### src/rtl/ltpi_pkg.sv
// Shared types for the LTPI PLL reconfiguration sequencer.
package ltpi_pkg;

    localparam int PLL_CFG_W = 3;

    typedef enum logic [2:0] {
        IDLE,
        ISSUE,
        WAIT_DONE,
        WAIT_LOCK,
        FAIL,
        SUCCESS
    } pll_reconfig_state_t;

endpackage

### src/rtl/pll_lock_filter.sv
// Two-flop synchronizer for the asynchronous PLL lock, followed by a
// qualifier that requires LOCK_STABLE consecutive high cycles.
module pll_lock_filter #(
    parameter int LOCK_STABLE = 16
) (
    input  logic mgmt_clk,
    input  logic reset_n,
    input  logic pll_locked,
    input  logic clear,
    output logic lock_ok
);

    localparam int SW = $clog2(LOCK_STABLE + 1);
    localparam logic [SW-1:0] STABLE_MAX = SW'(LOCK_STABLE);

    logic          sync1_q;
    logic          sync2_q;
    logic [SW-1:0] stable_q;
    logic [SW-1:0] stable_d;

    always_ff @(posedge mgmt_clk or negedge reset_n) begin
        if (!reset_n) begin
            sync1_q  <= 1'b0;
            sync2_q  <= 1'b0;
            stable_q <= '0;
        end else begin
            sync1_q  <= pll_locked;
            sync2_q  <= sync1_q;
            stable_q <= stable_d;
        end
    end

    // Any low sample restarts qualification; saturate once qualified.
    always_comb begin
        stable_d = stable_q;
        if (clear || !sync2_q) begin
            stable_d = '0;
        end else if (stable_q != STABLE_MAX) begin
            stable_d = stable_q + 1'b1;
        end
    end

    assign lock_ok = (stable_q == STABLE_MAX);

endmodule

### src/rtl/pll_reconfig_ctrl.sv
// Sequencer driving the m10_pll_top reconfiguration port for link training.
// Build option: define PLL_RECONFIG_CTRL_RETRY_EN to retry failed attempts.
module pll_reconfig_ctrl
    import ltpi_pkg::*;
#(
    parameter int DONE_TIMEOUT = 1024,
    parameter int LOCK_TIMEOUT = 4096,
    parameter int LOCK_STABLE  = 16,
    parameter int MAX_RETRY    = 2
) (
    input  logic                 mgmt_clk,
    input  logic                 reset_n,
    input  logic                 req_valid,
    input  logic [PLL_CFG_W-1:0] req_config,
    output logic                 req_ready,
    output logic [PLL_CFG_W-1:0] mgmt_clk_configuration,
    output logic                 mgmt_clk_reconfig,
    input  logic                 mgmt_clk_configuration_done,
    input  logic                 pll_locked,
    output logic                 busy,
    output logic                 done,
    output logic                 error,
    output logic [PLL_CFG_W-1:0] current_config,
    output logic [1:0]           retry_cnt
);

`ifdef PLL_RECONFIG_CTRL_RETRY_EN
    localparam bit RETRY_EN = 1'b1;
`else
    localparam bit RETRY_EN = 1'b0;
`endif

    localparam int TMAX  = (DONE_TIMEOUT > LOCK_TIMEOUT) ? DONE_TIMEOUT : LOCK_TIMEOUT;
    localparam int CNT_W = $clog2(TMAX + 1);
    localparam logic [CNT_W-1:0] DONE_LAST = CNT_W'(DONE_TIMEOUT - 1);
    localparam logic [CNT_W-1:0] LOCK_LAST = CNT_W'(LOCK_TIMEOUT - 1);
    localparam logic [1:0]       RETRY_MAX = 2'(MAX_RETRY);

    pll_reconfig_state_t  state_q, state_d;
    logic [PLL_CFG_W-1:0] cfg_q, cfg_d;
    logic [PLL_CFG_W-1:0] cur_q, cur_d;
    logic [CNT_W-1:0]     tmo_q, tmo_d;
    logic [1:0]           retry_q, retry_d;
    logic                 reconfig_q, reconfig_d;
    logic                 busy_q, busy_d;
    logic                 done_q, done_d;
    logic                 error_q, error_d;
    logic                 lock_ok;
    logic                 retry_avail;

    pll_lock_filter #(
        .LOCK_STABLE (LOCK_STABLE)
    ) u_lock_filter (
        .mgmt_clk   (mgmt_clk),
        .reset_n    (reset_n),
        .pll_locked (pll_locked),
        .clear      (state_q == ISSUE),
        .lock_ok    (lock_ok)
    );

    assign retry_avail = RETRY_EN && (retry_q < RETRY_MAX);

    always_ff @(posedge mgmt_clk or negedge reset_n) begin
        if (!reset_n) begin
            state_q    <= IDLE;
            cfg_q      <= '0;
            cur_q      <= '0;
            tmo_q      <= '0;
            retry_q    <= '0;
            reconfig_q <= 1'b0;
            busy_q     <= 1'b0;
            done_q     <= 1'b0;
            error_q    <= 1'b0;
        end else begin
            state_q    <= state_d;
            cfg_q      <= cfg_d;
            cur_q      <= cur_d;
            tmo_q      <= tmo_d;
            retry_q    <= retry_d;
            reconfig_q <= reconfig_d;
            busy_q     <= busy_d;
            done_q     <= done_d;
            error_q    <= error_d;
        end
    end

    always_comb begin
        state_d    = state_q;
        cfg_d      = cfg_q;
        cur_d      = cur_q;
        tmo_d      = tmo_q;
        retry_d    = retry_q;
        reconfig_d = 1'b0;
        busy_d     = busy_q;
        done_d     = 1'b0;
        error_d    = error_q;
        unique case (state_q)
            IDLE: begin
                if (req_valid) begin
                    cfg_d   = req_config;
                    error_d = 1'b0;
                    retry_d = '0;
                    busy_d  = 1'b1;
                    state_d = ISSUE;
                end
            end
            ISSUE: begin
                reconfig_d = 1'b1;
                tmo_d      = '0;
                state_d    = WAIT_DONE;
            end
            // Done on the timeout cycle is still a success.
            WAIT_DONE: begin
                if (mgmt_clk_configuration_done) begin
                    tmo_d   = '0;
                    state_d = WAIT_LOCK;
                end else if (tmo_q == DONE_LAST) begin
                    state_d = FAIL;
                end else if (tmo_q != '1) begin
                    tmo_d = tmo_q + 1'b1;
                end
            end
            WAIT_LOCK: begin
                if (lock_ok) begin
                    state_d = SUCCESS;
                end else if (tmo_q == LOCK_LAST) begin
                    state_d = FAIL;
                end else if (tmo_q != '1) begin
                    tmo_d = tmo_q + 1'b1;
                end
            end
            SUCCESS: begin
                done_d  = 1'b1;
                cur_d   = cfg_q;
                busy_d  = 1'b0;
                state_d = IDLE;
            end
            FAIL: begin
                if (retry_avail) begin
                    retry_d = retry_q + 1'b1;
                    state_d = ISSUE;
                end else begin
                    error_d = 1'b1;
                    done_d  = 1'b1;
                    busy_d  = 1'b0;
                    state_d = IDLE;
                end
            end
            default: state_d = IDLE;
        endcase
    end

    assign req_ready              = (state_q == IDLE);
    assign mgmt_clk_configuration = cfg_q;
    assign mgmt_clk_reconfig      = reconfig_q;
    assign busy                   = busy_q;
    assign done                   = done_q;
    assign error                  = error_q;
    assign current_config         = cur_q;
    assign retry_cnt              = RETRY_EN ? retry_q : 2'b00;

endmodule

### config.mk
export PLATFORM = ihp-sg13g2
export DESIGN_NAME = pll_reconfig_ctrl
export DESIGN_NICKNAME = d
export VERILOG_FILES = /design/src/rtl/ltpi_pkg.sv /design/src/rtl/pll_lock_filter.sv /design/src/rtl/pll_reconfig_ctrl.sv
export SDC_FILE = /design/constraint.sdc
export NUM_CORES = 1
export LEC_CHECK = 0
export BUFFER_PORTS_ARGS = -buffer_cell sg13g2_buf_2
export CAP_MARGIN = 20
export CORE_MARGIN = 22
export CORE_UTILIZATION = 29
export CTS_CLUSTER_DIAMETER = 60
export DETAILED_ROUTE_END_ITERATION = 10
export MAX_ROUTING_LAYER = Metal4
export PLACE_DENSITY_LB_ADDON = 0.3
export SYNTH_ARGS = -nofsm -noshare
export SYNTH_HDL_FRONTEND = slang
export SYNTH_HIERARCHICAL = 1
export SYNTH_SLANG_ARGS = --single-unit
### constraint.sdc
create_clock -name mgmt_clk -period 2.7 [get_ports mgmt_clk]
set_input_delay 0.27 -clock mgmt_clk [delete_from_list [all_inputs] [get_ports mgmt_clk]]
set_output_delay 0.27 -clock mgmt_clk [all_outputs]
set_load 0.02 [all_outputs]
Yosys cells after proc, flatten, opt, wreduce, memory -nomap -nowiden
Cells that the tools add are included.
Cells by class
  $add $sub $neg: 2
  equal/unequal tests: 16
  mux-type cells: 20
  reduce and logical (&&, ||, !) cells: 13
Operators by type and width (count)
  $mux W13: 5
  $pmux W13 S3: 1
  $mux W3: 5
  $add A13 B1 Y13 const B: 1
  $eq A13 B10 Y1 const B: 1
  $eq A13 B12 Y1 const B: 1
  $ne A13 B13 Y1 const B: 1
  $pmux W3 S4: 1
  $mux W5: 2
  $ne A3 B3 Y1 const B: 3
  $eq A3 B2 Y1 const B: 2
  $eq A3 B3 Y1 const B: 2
  $ne A2 B2 Y1 const B: 3
  $reduce_and A2 Y1: 3
  $reduce_bool A2 Y1: 3
  $add A5 B1 Y5 const B: 1
  $eq A5 B5 Y1 const B: 1
  $ne A5 B5 Y1 const B: 1
  $mux W1: 4
  $pmux W1 S2: 2
  $reduce_and A4 Y1: 1
  $eq A3 B1 Y1 const B: 1
  $logic_not A3 Y1: 1
  $reduce_and A3 Y1: 1
  other kinds (4): 4
Storage, ports and cells
  register bits after elaboration: 33
  input port bits: 8
  output and inout bits: 13
  logic and storage cells: 62

Depth between registers and ports, before layout
Gate-level depths: netlist of the first run.
  depth after elaboration: 5
  mapped depth: 8
  mapped depth without buffers: 7

By module
The synthesis of the first run kept the hierarchy.
Modules (own cells, without submodules)
  pll_reconfig_ctrl: instances 1, cells an instance 151, area an instance 2485.5 um^2, sequential area each 1273.7 um^2
  pll_lock_filter: instances 1, cells an instance 22, area an instance 506.2 um^2, sequential area each 342.9 um^2

Worst setup path before layout of the first run
OpenSTA, ideal clock, no wires.
  kind: register to register
  from: register tmo_q[0]
  to: register tmo_q[0]
  setup time: 126 ps
  arrival time: 1108 ps
  required time: 2574 ps
  setup slack: 1466 ps
  cell stages (with the launch flop): 8
  buffers on the path: 2
  clock period less this slack: 1234 ps
  cells stage by stage: dfrbpq_1 -> nand4_1 -> nor3_2 -> o21ai_1 -> buf_4 -> and2_2 -> buf_8 -> o21ai_1
On the way
  longest elaborated chain between the ends: 5
  elaborated cells between the ends (all ways): 13
  those cells by class: add/sub (1); eq/ne (5); mux (6); reduce/logical (1)
Ends and longest elaborated chain
  from (decl): line pll_reconfig_ctrl.sv:42  | logic [CNT_W-1:0] tmo_q, tmo_d;
  from (signal assigned): line pll_reconfig_ctrl.sv:78  | tmo_q <= tmo_d;
  $add A13 B1 Y13 or $ne A13 B13 Y1 (tied branches)
  $mux W13: line pll_reconfig_ctrl.sv:119, pll_reconfig_ctrl.sv:128
  $mux W13, on equally long branches: line pll_reconfig_ctrl.sv:126, pll_reconfig_ctrl.sv:117
  $mux W13, on equally long branches: line pll_reconfig_ctrl.sv:124, pll_reconfig_ctrl.sv:114
  $pmux W13 S3: line pll_reconfig_ctrl.sv:97  | unique case (state_q)
Parallel ways exist; a longest one is shown, timed or not. The select of a mux whose other input is x is not followed.
A chain may end at the register's enable or synchronous reset.

Worst setup path in the final report of the first run
Same ends and word-level chain as after synthesis.

==> reports/metrics.yaml, run 1 <==
areaGrowthSynthToFinish_pct: 11.7
critPathKind: "flop to flop"
nets: 216
ys_top_cells_by_count: "dfrbpq_1 (33), a21oi_1 (16), nor2_1 (15)"
min_path_type: "input port to flop"
drv_fanout: 0
taps: 0
skew_ns: 0.00521
core_um2: 9950
antennaDiodeCount: 0
netlist.area_leader.share_pct: 54.0
place_hpwl_mm: 3.74
cts_root_buf: "buf_4"
die_w_um: 146
clk_path_buf_depth: 2
num_rows: 26
grt_max_degree: 9
ant_nets: 0
drtPass1Iterations: 4
regToRegSetupSlack_ns: 1.23
setup_viol: 0
cp-end-kind: "flop"
synth_cells: 173
ys_seq_area_share_pct: 54.0
synth_area_um2: 2990
p_sw_share_pct: 20.7
ys_types: 32
cp_data_required_time_ns: 2.80
syn_area_per_cell_um2: 17.3
critical_path.startpoint_type: "flop"
wl_per_cell_um: 23.6
peakVddDrop_mv: 1.51
maxSlewHeadroom_pct: 81.0
synth_area_leaders: "dfrbpq_1 (54%), a21oi_1 (4.9%), o21ai_1 (3.9%)"
postCtsSetupRepairBufs: 0
numCtsBuffers: 9
p_clk_share_pct: 21.6
rsz0062_at_grt: "no"
setup_tns_ns: 0
grt_pass1_wl_mm: 8.45
power.internal_uw: 932
finalMaxSlewViolations: 0
path_clk_slew_ns: 0.04
cts_tree: "built"
cts_sinks: 33
path_max_fanout: 7
power_frac_seq_pct: 66.6
fin_crit_sh_pct: 54.6
maxCapViolCount: 0
clk_latency_ns: 0.23
grt_pass1_vias: 1409
drcViolationCount: 0
pwr-share-comb_pct: 11.8
worst_slack_ns: 1.23
synth.most_common_cell: "dfrbpq_1"
gp_congestion: 0.627
avgViaCountPerCell: 6.11
dp_slack_ns: 1.25
vias: 1301
die_area_um2: 21200
finalHoldViolations: 0
ys_warn_count: 4
grt.total_usage_pct: 5.08
start_util_pct: 30.1
outcome: "finished, final reports clean"
tightest_slew_ns: 0.477
routed_wl_mm: 5.04
finalCriticalPeriod_ns: 1.47
p_per_area_nw_per_um2: 352
cts_resized: 0
yosysTopAreaCell: "dfrbpq_1"
drt-initial-drc-count: 58
ys_seq_elements: 33
cts_hold_buf: 0
grt-ovfl-total: 0
io_pins: 21
io_buffer_count: 18
leakage_nw: 421
crit_arrival_ns: 1.57
antenna_found_initial: 0
htree_levels: 3
drive_gt1_share_pct: 15.0
die_y_um: 146
synthFlopType: "dfrbpq_1"
switching_power_uw: 243
max_freq_ghz: 0.678
## kinds of logic (layout without fill, tap and decap cells)
| logic type | count (synthesis) | count (layout) | synth area share (%) |
|---|---|---|---|
| XOR/XNOR | 4 | 4 | 1.94 |
| buffers and inverters | 18 | 57 | 4.55 |
| AND/OR/NAND/NOR | 72 | 72 | 22.9 |
| multiplexers | 6 | 6 | 3.64 |
| AO/OA/AOI/OAI | 39 | 39 | 12.7 |
| other | 1 | 2 | 0.243 |
| flip-flops | 33 | 33 | 54.0 |
## worst max-delay path, cell delays in order (launching register included)
cell	delay [ns]
dfrbpq_1	0.23
nand4_1	0.27
nor3_2	0.19
buf_1	0.17
o21ai_1	0.09
and2_2	0.14
buf_1	0.14
o21ai_1	0.11
## power by group through the flow
stage | combinational [mW] | clock, mW | sequential, mW
floorplan | 0.0902 | 0 | 0.788
global placement | 0.140 | 0 | 0.789
detailed placement | 0.139 | 0 | 0.790
CTS | 0.140 | 0.264 | 0.783
global route | 0.159 | 0.288 | 0.790
finish | 0.138 | 0.254 | 0.783
## sequential cells by signal, indices dropped and copies added (netlist names), 3 cells and up
| register | count |
|---|---|
| state_q | 3 |
| u_lock_filter/stable_q | 5 |
| tmo_q | 13 |
| current_config | 3 |
| mgmt_clk_configuration | 3 |
## placed cells by master, fill, tap and decap left out, types with 3 or more instances in the layout
| master | Yosys | routed |
|---|---|---|
| nand2_1 | 10 | 10 |
| dfrbpq_1 | 33 | 33 |
| nor2_1 | 15 | 15 |
| mux2_1 | 6 | 6 |
| xor2_1 | 3 | 3 |
| a22oi_1 | 6 | 6 |
| nand3_1 | 9 | 9 |
| inv_1 | 11 | 18 |
| buf_2 | 1 | 18 |
| buf_4 | 1 | 9 |
| nand4_1 | 8 | 8 |
| o21ai_1 | 13 | 13 |
| nor3_1 | 6 | 6 |
| buf_1 | 4 | 12 |
| or2_1 | 3 | 3 |
| a21oi_1 | 16 | 16 |
| nand2b_1 | 4 | 4 |
| a21o_1 | 3 | 3 |
| nor2b_1 | 3 | 3 |
## metal layers
metal,vias to the layer above,track usage [%],routed length (µm)
Metal5,-,-,0
Metal4,0,0,5
Metal3,2,6.48,2520
Metal2,590,8.32,2510
Metal1,709,-,-
## worst paths after layout
kind / start / endpoint / depth (start not counted)
min in group asynchronous: reset_n / u_lock_filter/stable_q[4] / 1
min reg2reg: u_lock_filter/sync1_q / u_lock_filter/sync2_q / 0
max in group asynchronous: reset_n / mgmt_clk_reconfig / 3
min: pll_locked / u_lock_filter/sync1_q / 1
max reg2reg: tmo_q[0] / tmo_q[0] / 7
max: tmo_q[0] / tmo_q[0] / 7
## through the flow
stage / hold slack, ns / util [%] / total power [mW] / area, µm² / instances
floorplan: 0.184 / - / 0.878 / 3000 / 174
global placement: 0.187 / 31.9 / 0.929 / 3170 / 197
detailed placement: 0.188 / 31.9 / 0.929 / 3170 / 197
CTS: 0.106 / 33.6 / 1.19 / 3340 / 213
global route: 0.0803 / 33.6 / 1.24 / 3340 / 213
finish: 0.121 / 33.6 / 1.18 / 3340 / 213
## final cells by class
cell class                      instances  area (µm²)
Fill cell                             680        6610
Sequential cell                        33        1620
Multi-Input combinational cell        121        1230
Timing Repair Buffer                   30         250
Clock buffer                            9         131
Inverter                               11        59.9
Clock inverter                          7        38.1
Tie cell                                2        14.5
(Power assumes the default switching activity.)
==> run 2: changes to the inputs <==
clock period = 1.52 ns   (was 2.7 ns; I/O delays follow)
==> reports/metrics.yaml, run 2 (synthesis gave the netlist of run 1 again) <==
outcome: "finished, final reports clean"
routed_wl_mm: 5.18  # +2.9%
max_freq_ghz: 0.735  # +8.5%
finalMaxSlewViolations: 0  # unchanged
top_regs: "tmo_q: 13 flops, u_lock_filter/stable_q: 5 flops"
holdPathStages: 2  # +1
htree_levels: 3  # unchanged
core_um2: 9950  # unchanged
clk_latency_ns: 0.23  # about the same
crit_arrival_ns: 1.46  # -0.11 ns
die_w_um: 146  # unchanged
power_mw: 2.09  # +78%
final_common_cell: "dfrbpq_1"
finalHoldViolations: 0  # unchanged
pwr-share-comb_pct: 11.7  # about the same
numCtsBuffers: 9  # unchanged
switching_power_uw: 426  # +75%
wl_per_cell_um: 23.9  # +0.98%
rr_endpoint: "tmo_q[0]"
stdcell_area_um2: 3380  # +1.2%
regToRegSetupSlack_ns: 0.16  # -1.07 ns
r2r-start: "u_lock_filter/stable_q[0]"
die_area_um2: 21200  # unchanged
taps: 0  # unchanged
die_y_um: 146  # unchanged
nets: 220  # +1.9%
drcViolationCount: 0  # unchanged
p_sw_share_pct: 20.4  # -0.25 points
cts_tree: "built"
postCtsSetupRepairBufs: 0  # unchanged
min_path_type: "input port to flop"
critical_path.startpoint_type: "flop"
drt-initial-drc-count: 71  # +22%
power_frac_seq_pct: 67.0  # +0.4 points
drive_gt1_share_pct: 15.2  # +0.18 points
vias: 1360  # +4.5%
areaGrowthSynthToFinish_pct: 13.0
hold_end: "mgmt_clk_configuration[1]"
dpl_cell_area_um2: 3200  # +0.74%
metal4_length_um: 66  # +1200%
maxSlewHeadroom_pct: 87.9  # +6.9 points
hp-start: "req_config[1]"
critPathKind: "flop to flop"
path_clk_slew_ns: 0.04  # about the same
drt-metal2-wl_mm: 2.62  # +4.5%
cts_resized: 0  # unchanged
start_util_pct: 30.1  # unchanged
antennaDiodeCount: 0  # unchanged
reg2reg_depth: 7  # unchanged
grt_max_degree: 9  # unchanged
skew_ns: 0.00652  # +0.00131 ns
crit_path_start: "u_lock_filter/stable_q[0]"
avgViaCountPerCell: 6.27  # +2.6%
rsz0062_at_grt: "no"
peakVddDrop_mv: 3.78  # +150%
grt.total_usage_pct: 5.19  # +0.10 points
setup_tns_ns: 0  # unchanged
largest_reg_flops: 13  # unchanged
p_per_area_nw_per_um2: 617  # +75%
p_clk_share_pct: 21.3  # -0.3 points
ant_nets: 0  # unchanged
grt-ovfl-total: 0  # unchanged
leakage_nw: 426  # +1.1%
clk_path_buf_depth: 2  # unchanged
place_hpwl_mm: 3.84  # +2.7%
grt_pass1_vias: 1414  # +0.35%
io_pins: 21  # unchanged
setup_viol: 0  # unchanged
cp_data_required_time_ns: 1.62  # -1.18 ns
fin_crit_sh_pct: 89.5  # +35 points
path_max_fanout: 7  # unchanged
cp-end-kind: "flop"
gp_congestion: 0.632  # +0.77%
cts_sinks: 33  # unchanged
power.internal_mw: 1.66  # +78%
tightest_slew_ns: 0.304  # -0.173 ns
finalCriticalPeriod_ns: 1.36  # -0.115 ns
top_register: "tmo_q"
maxCapViolCount: 0  # unchanged
drv_fanout: 0  # unchanged
mostFrequentLayoutCells: "dfrbpq_1 (33), buf_2 (19), inv_1 (18), a21oi_1 (16), nor2_1 (15)"
grt_pass1_wl_mm: 8.71  # +3.1%
cts_root_buf: "buf_4"
drtPass1Iterations: 4  # unchanged
num_rows: 26  # unchanged
metal3_length_mm: 2.49  # -1.1%
antenna_found_initial: 0  # unchanged
io_buffer_count: 18  # unchanged
==> run 2: cell types whose count changed in the layout (fill, tap and decap cells not counted) <==
| cell | change |
|---|---|
| buf_1 | +2 |
| dlygate4sd3_1 | +1 |
| buf_2 | +1 |
==> run 2: worst max-delay path by stage <==
stage	slack, ns	cells after the start	endpoint
after detailed placement	0.17	7	tmo_q[0]
after global routing	0.03	6	tmo_q[9]
final	0.16	7	tmo_q[0]
after global placement	0.16	6	tmo_q[9]
after CTS	0.16	7	tmo_q[0]
after floorplan	0.29	7	tmo_q[0]
==> run 2: critical path, stage by stage (launching register included) <==
cell and delay [ns]:
dfrbpq_1 0.23, nor4_2 0.15, and2_1 0.14, nand3_1 0.14, and3_1 0.19, and2_2 0.13
buf_1 0.15, o21ai_1 0.10
==> run 2: power by group through the flow <==
stage	combinational, mW	sequential (mW)	clock (mW)
final	0.244	1.40	0.444
after global routing	0.274	1.41	0.496
after CTS	0.244	1.40	0.456
after detailed placement	0.241	1.41	0
after global placement	0.241	1.41	0
after floorplan	0.160	1.40	0
==> run 2: routing by layer <==
metal	global-route usage [%]	share of wire [%]
Metal2	9.03	51
Metal3	6.20	48
Metal4	0	1.3
Metal5	-	0
==> run 2: cell type report <==
class | count | area [µm²]
multi-input cells | 121 | 1230
flip-flops and latches | 33 | 1620
tie cells | 2 | 14.5
clock buffers | 9 | 131
inverters | 11 | 59.9
repair buffers | 34 | 290
fillers | 648 | 6570
clock inverters | 7 | 38.1
==> run 2: stage by stage <==
step                      worst slack (ns)  utilization [%]  instances  hold WS, ns
after detailed placement             0.175             32.1        200        0.191
final                                0.160             34.0        217        0.117
after global placement               0.160             32.1        200        0.189
after CTS                            0.164             34.0        217        0.107
after global routing                0.0286             34.0        217       0.0952
after floorplan                      0.286                -        174        0.184
==> run 2: repair_timing <==
| item | in CTS | in global routing |
|---|---|---|
| setup endpoints to repair | 0 | 0 |
| hold buffers | 1 | 0 |
| hold endpoints to repair | 1 | 0 |
==> run 3: changes to the inputs <==
==> constraint.sdc (replaced) <==
create_clock -name mgmt_clk -period 1.52 [get_ports mgmt_clk]
set_input_delay 0.304 -clock mgmt_clk [delete_from_list [all_inputs] [get_ports mgmt_clk]]
set_output_delay 0.304 -clock mgmt_clk [all_outputs]
set_load 0.02 [all_outputs]
==> reports/metrics.yaml, run 3 (synthesis gave the netlist of run 1 again) <==
outcome: "finished, final reports clean"
grt_pass1_wl_mm: 8.55  # -1.9%
cts_hold_buf: 0  # -1
power_mw: 2.09  # +0.29%
cts_resized: 0  # unchanged
antenna_found_initial: 0  # unchanged
top_regs: "tmo_q: 13 flops, u_lock_filter/stable_q: 5 flops"
finalHoldViolations: 0  # unchanged
mostFrequentLayoutCells: "dfrbpq_1 (33), buf_2 (19), inv_1 (18), a21oi_1 (16)"
drv_fanout: 0  # unchanged
drcViolationCount: 0  # unchanged
routed_wl_mm: 5.15  # -0.71%
tightest_slew_ns: 0.291  # -0.0130 ns
skew_ns: 0.00601  # -0.000509 ns
path_max_fanout: 6  # -1
die_w_um: 146  # unchanged
cts_root_buf: "buf_4"
leakage_nw: 426  # about the same
finalMaxSlewViolations: 0  # unchanged
io_pins: 21  # unchanged
htree_levels: 3  # unchanged
min_path_type: "input port to flop"
cp_data_required_time_ns: 1.61  # about the same
num_rows: 26  # unchanged
nets: 220  # unchanged
slowest_stage: "nand4_1"
start_util_pct: 30.1  # unchanged
peakVddDrop_mv: 3.26  # -14%
rr_endpoint: "tmo_q[12]"
clk_path_buf_depth: 2  # unchanged
critPathKind: "flop to flop"
grt.total_usage_pct: 5.02  # -0.16 points
critical_path.startpoint_type: "flop"
vias: 1355  # -0.37%
dp_slack_ns: 0.180  # +0.00518 ns
drtPass1Iterations: 6  # +2
stdcell_area_um2: 3370  # -0.27%
power_frac_seq_pct: 66.8  # -0.2 points
top_register: "tmo_q"
utilization_pct: 33.9  # -0.091 points
die_area_um2: 21200  # unchanged
fin_crit_sh_pct: 89.2  # -0.29 points
r2r-start: "tmo_q[0]"
cts_sinks: 33  # unchanged
setup_tns_ns: 0  # unchanged
path_clk_slew_ns: 0.04  # about the same
switching_power_uw: 433  # +1.6%
regArea_um2: 1620  # unchanged
grt_pass1_vias: 1436  # +1.6%
core_um2: 9950  # unchanged
holdPathStages: 1  # -1
cts_tree: "built"
p_sw_share_pct: 20.7  # +0.28 points
hold_end: "u_lock_filter/sync1_q"
max_freq_ghz: 0.738  # +0.32%
io_buffer_count: 18  # unchanged
crit_arrival_ns: 1.44  # -0.02 ns
cp-end-kind: "flop"
hp-start: "pll_locked"
drive_gt1_share_pct: 15.2  # unchanged
final_common_cell: "dfrbpq_1"
dpl_cell_area_um2: 3200  # +0.23%
numPlacedInstances: 201  # +0.50%
maxCapViolCount: 0  # unchanged
die_y_um: 146  # unchanged
crit_top_cell: "nand4_1"
wl_per_cell_um: 23.7  # -0.71%
stdcell_count: 217  # unchanged
largest_reg_flops: 13  # unchanged
worst_slack_ns: 0.165  # +0.00438 ns
whs_ns: 0.163  # +0.0459 ns
ant_nets: 0  # unchanged
finalCriticalPeriod_ns: 1.36  # -0.00438 ns
postCtsSetupRepairBufs: 0  # unchanged
rsz0062_at_grt: "no"
areaGrowthSynthToFinish_pct: 12.7
clk_latency_ns: 0.23  # about the same
drt-initial-drc-count: 55  # -23%
fill_cells: 656  # +1.2%
regToRegSetupSlack_ns: 0.16  # about the same
pwr-share-comb_pct: 11.6  # about the same
taps: 0  # unchanged
worstPathCellList: "nand4_1 -> or2_2 -> nor3_1 -> nand4_1 -> a22oi_1"
p_per_area_nw_per_um2: 620  # +0.55%
grt-ovfl-total: 0  # unchanged
max_stage_delay_ns: 0.29  # +0.06 ns
setup_viol: 0  # unchanged
maxSlewHeadroom_pct: 88.4  # +0.52 points
p_clk_share_pct: 21.6  # +0.3 points
reg2reg_depth: 5  # -2
numCtsBuffers: 9  # unchanged
antennaDiodeCount: 0  # unchanged
gp_congestion: 0.627  # -0.79%
grt_max_degree: 9  # unchanged
place_hpwl_mm: 3.81  # -0.73%
power.internal_mw: 1.66  # about the same
avgViaCountPerCell: 6.24  # -0.37%
multi_input_area_um2: 1230  # unchanged
-- run 3: worst max path at each step --
stage / from / end / slack, ns / cells past startpoint
after floorplan: tmo_q[0] / tmo_q[0] / 0.29 / 7
after global placement: tmo_q[0] / tmo_q[12] / 0.17 / 5
after detailed placement: u_lock_filter/stable_q[0] / tmo_q[5] / 0.18 / 7
after CTS: u_lock_filter/stable_q[0] / tmo_q[5] / 0.17 / 7
after global routing: u_lock_filter/stable_q[0] / tmo_q[4] / 0.03 / 8
final: tmo_q[0] / tmo_q[12] / 0.16 / 5
-- run 3: area by class of cell --
cell class,count,share of cell area [%]
inverter,11,1.78
timing repair buffer,34,8.34
tie,2,0.430
sequential,33,47.9
multi-input combinational,121,36.5
clock inverter,7,1.13
clock buffer,9,3.87
-- run 3: routing by layer --
layer / track usage (%) / vias to the layer above / routed length (µm)
Metal5: - / - / 0
Metal4: 0 / 0 / 57
Metal3: 6.15 / 18 / 2630
Metal2: 8.56 / 620 / 2460
Metal1: - / 717 / -
-- run 3: critical path, delay by kind of cell, from the launching register on --
| kind | cells | cell delay (ns) |
|---|---|---|
| and+or+nand+nor | 4 | 0.87 |
| DFF | 1 | 0.25 |
| AOI/OAI and AO/OA | 1 | 0.11 |
-- run 3: power groups by stage --
stage                     combinational, mW  sequential, mW  clock (mW)
after floorplan                       0.160            1.40           0
after global placement                0.244            1.41           0
after detailed placement              0.240            1.41           0
after CTS                             0.243            1.40       0.467
after global routing                  0.275            1.41       0.504
final                                 0.242            1.40       0.452
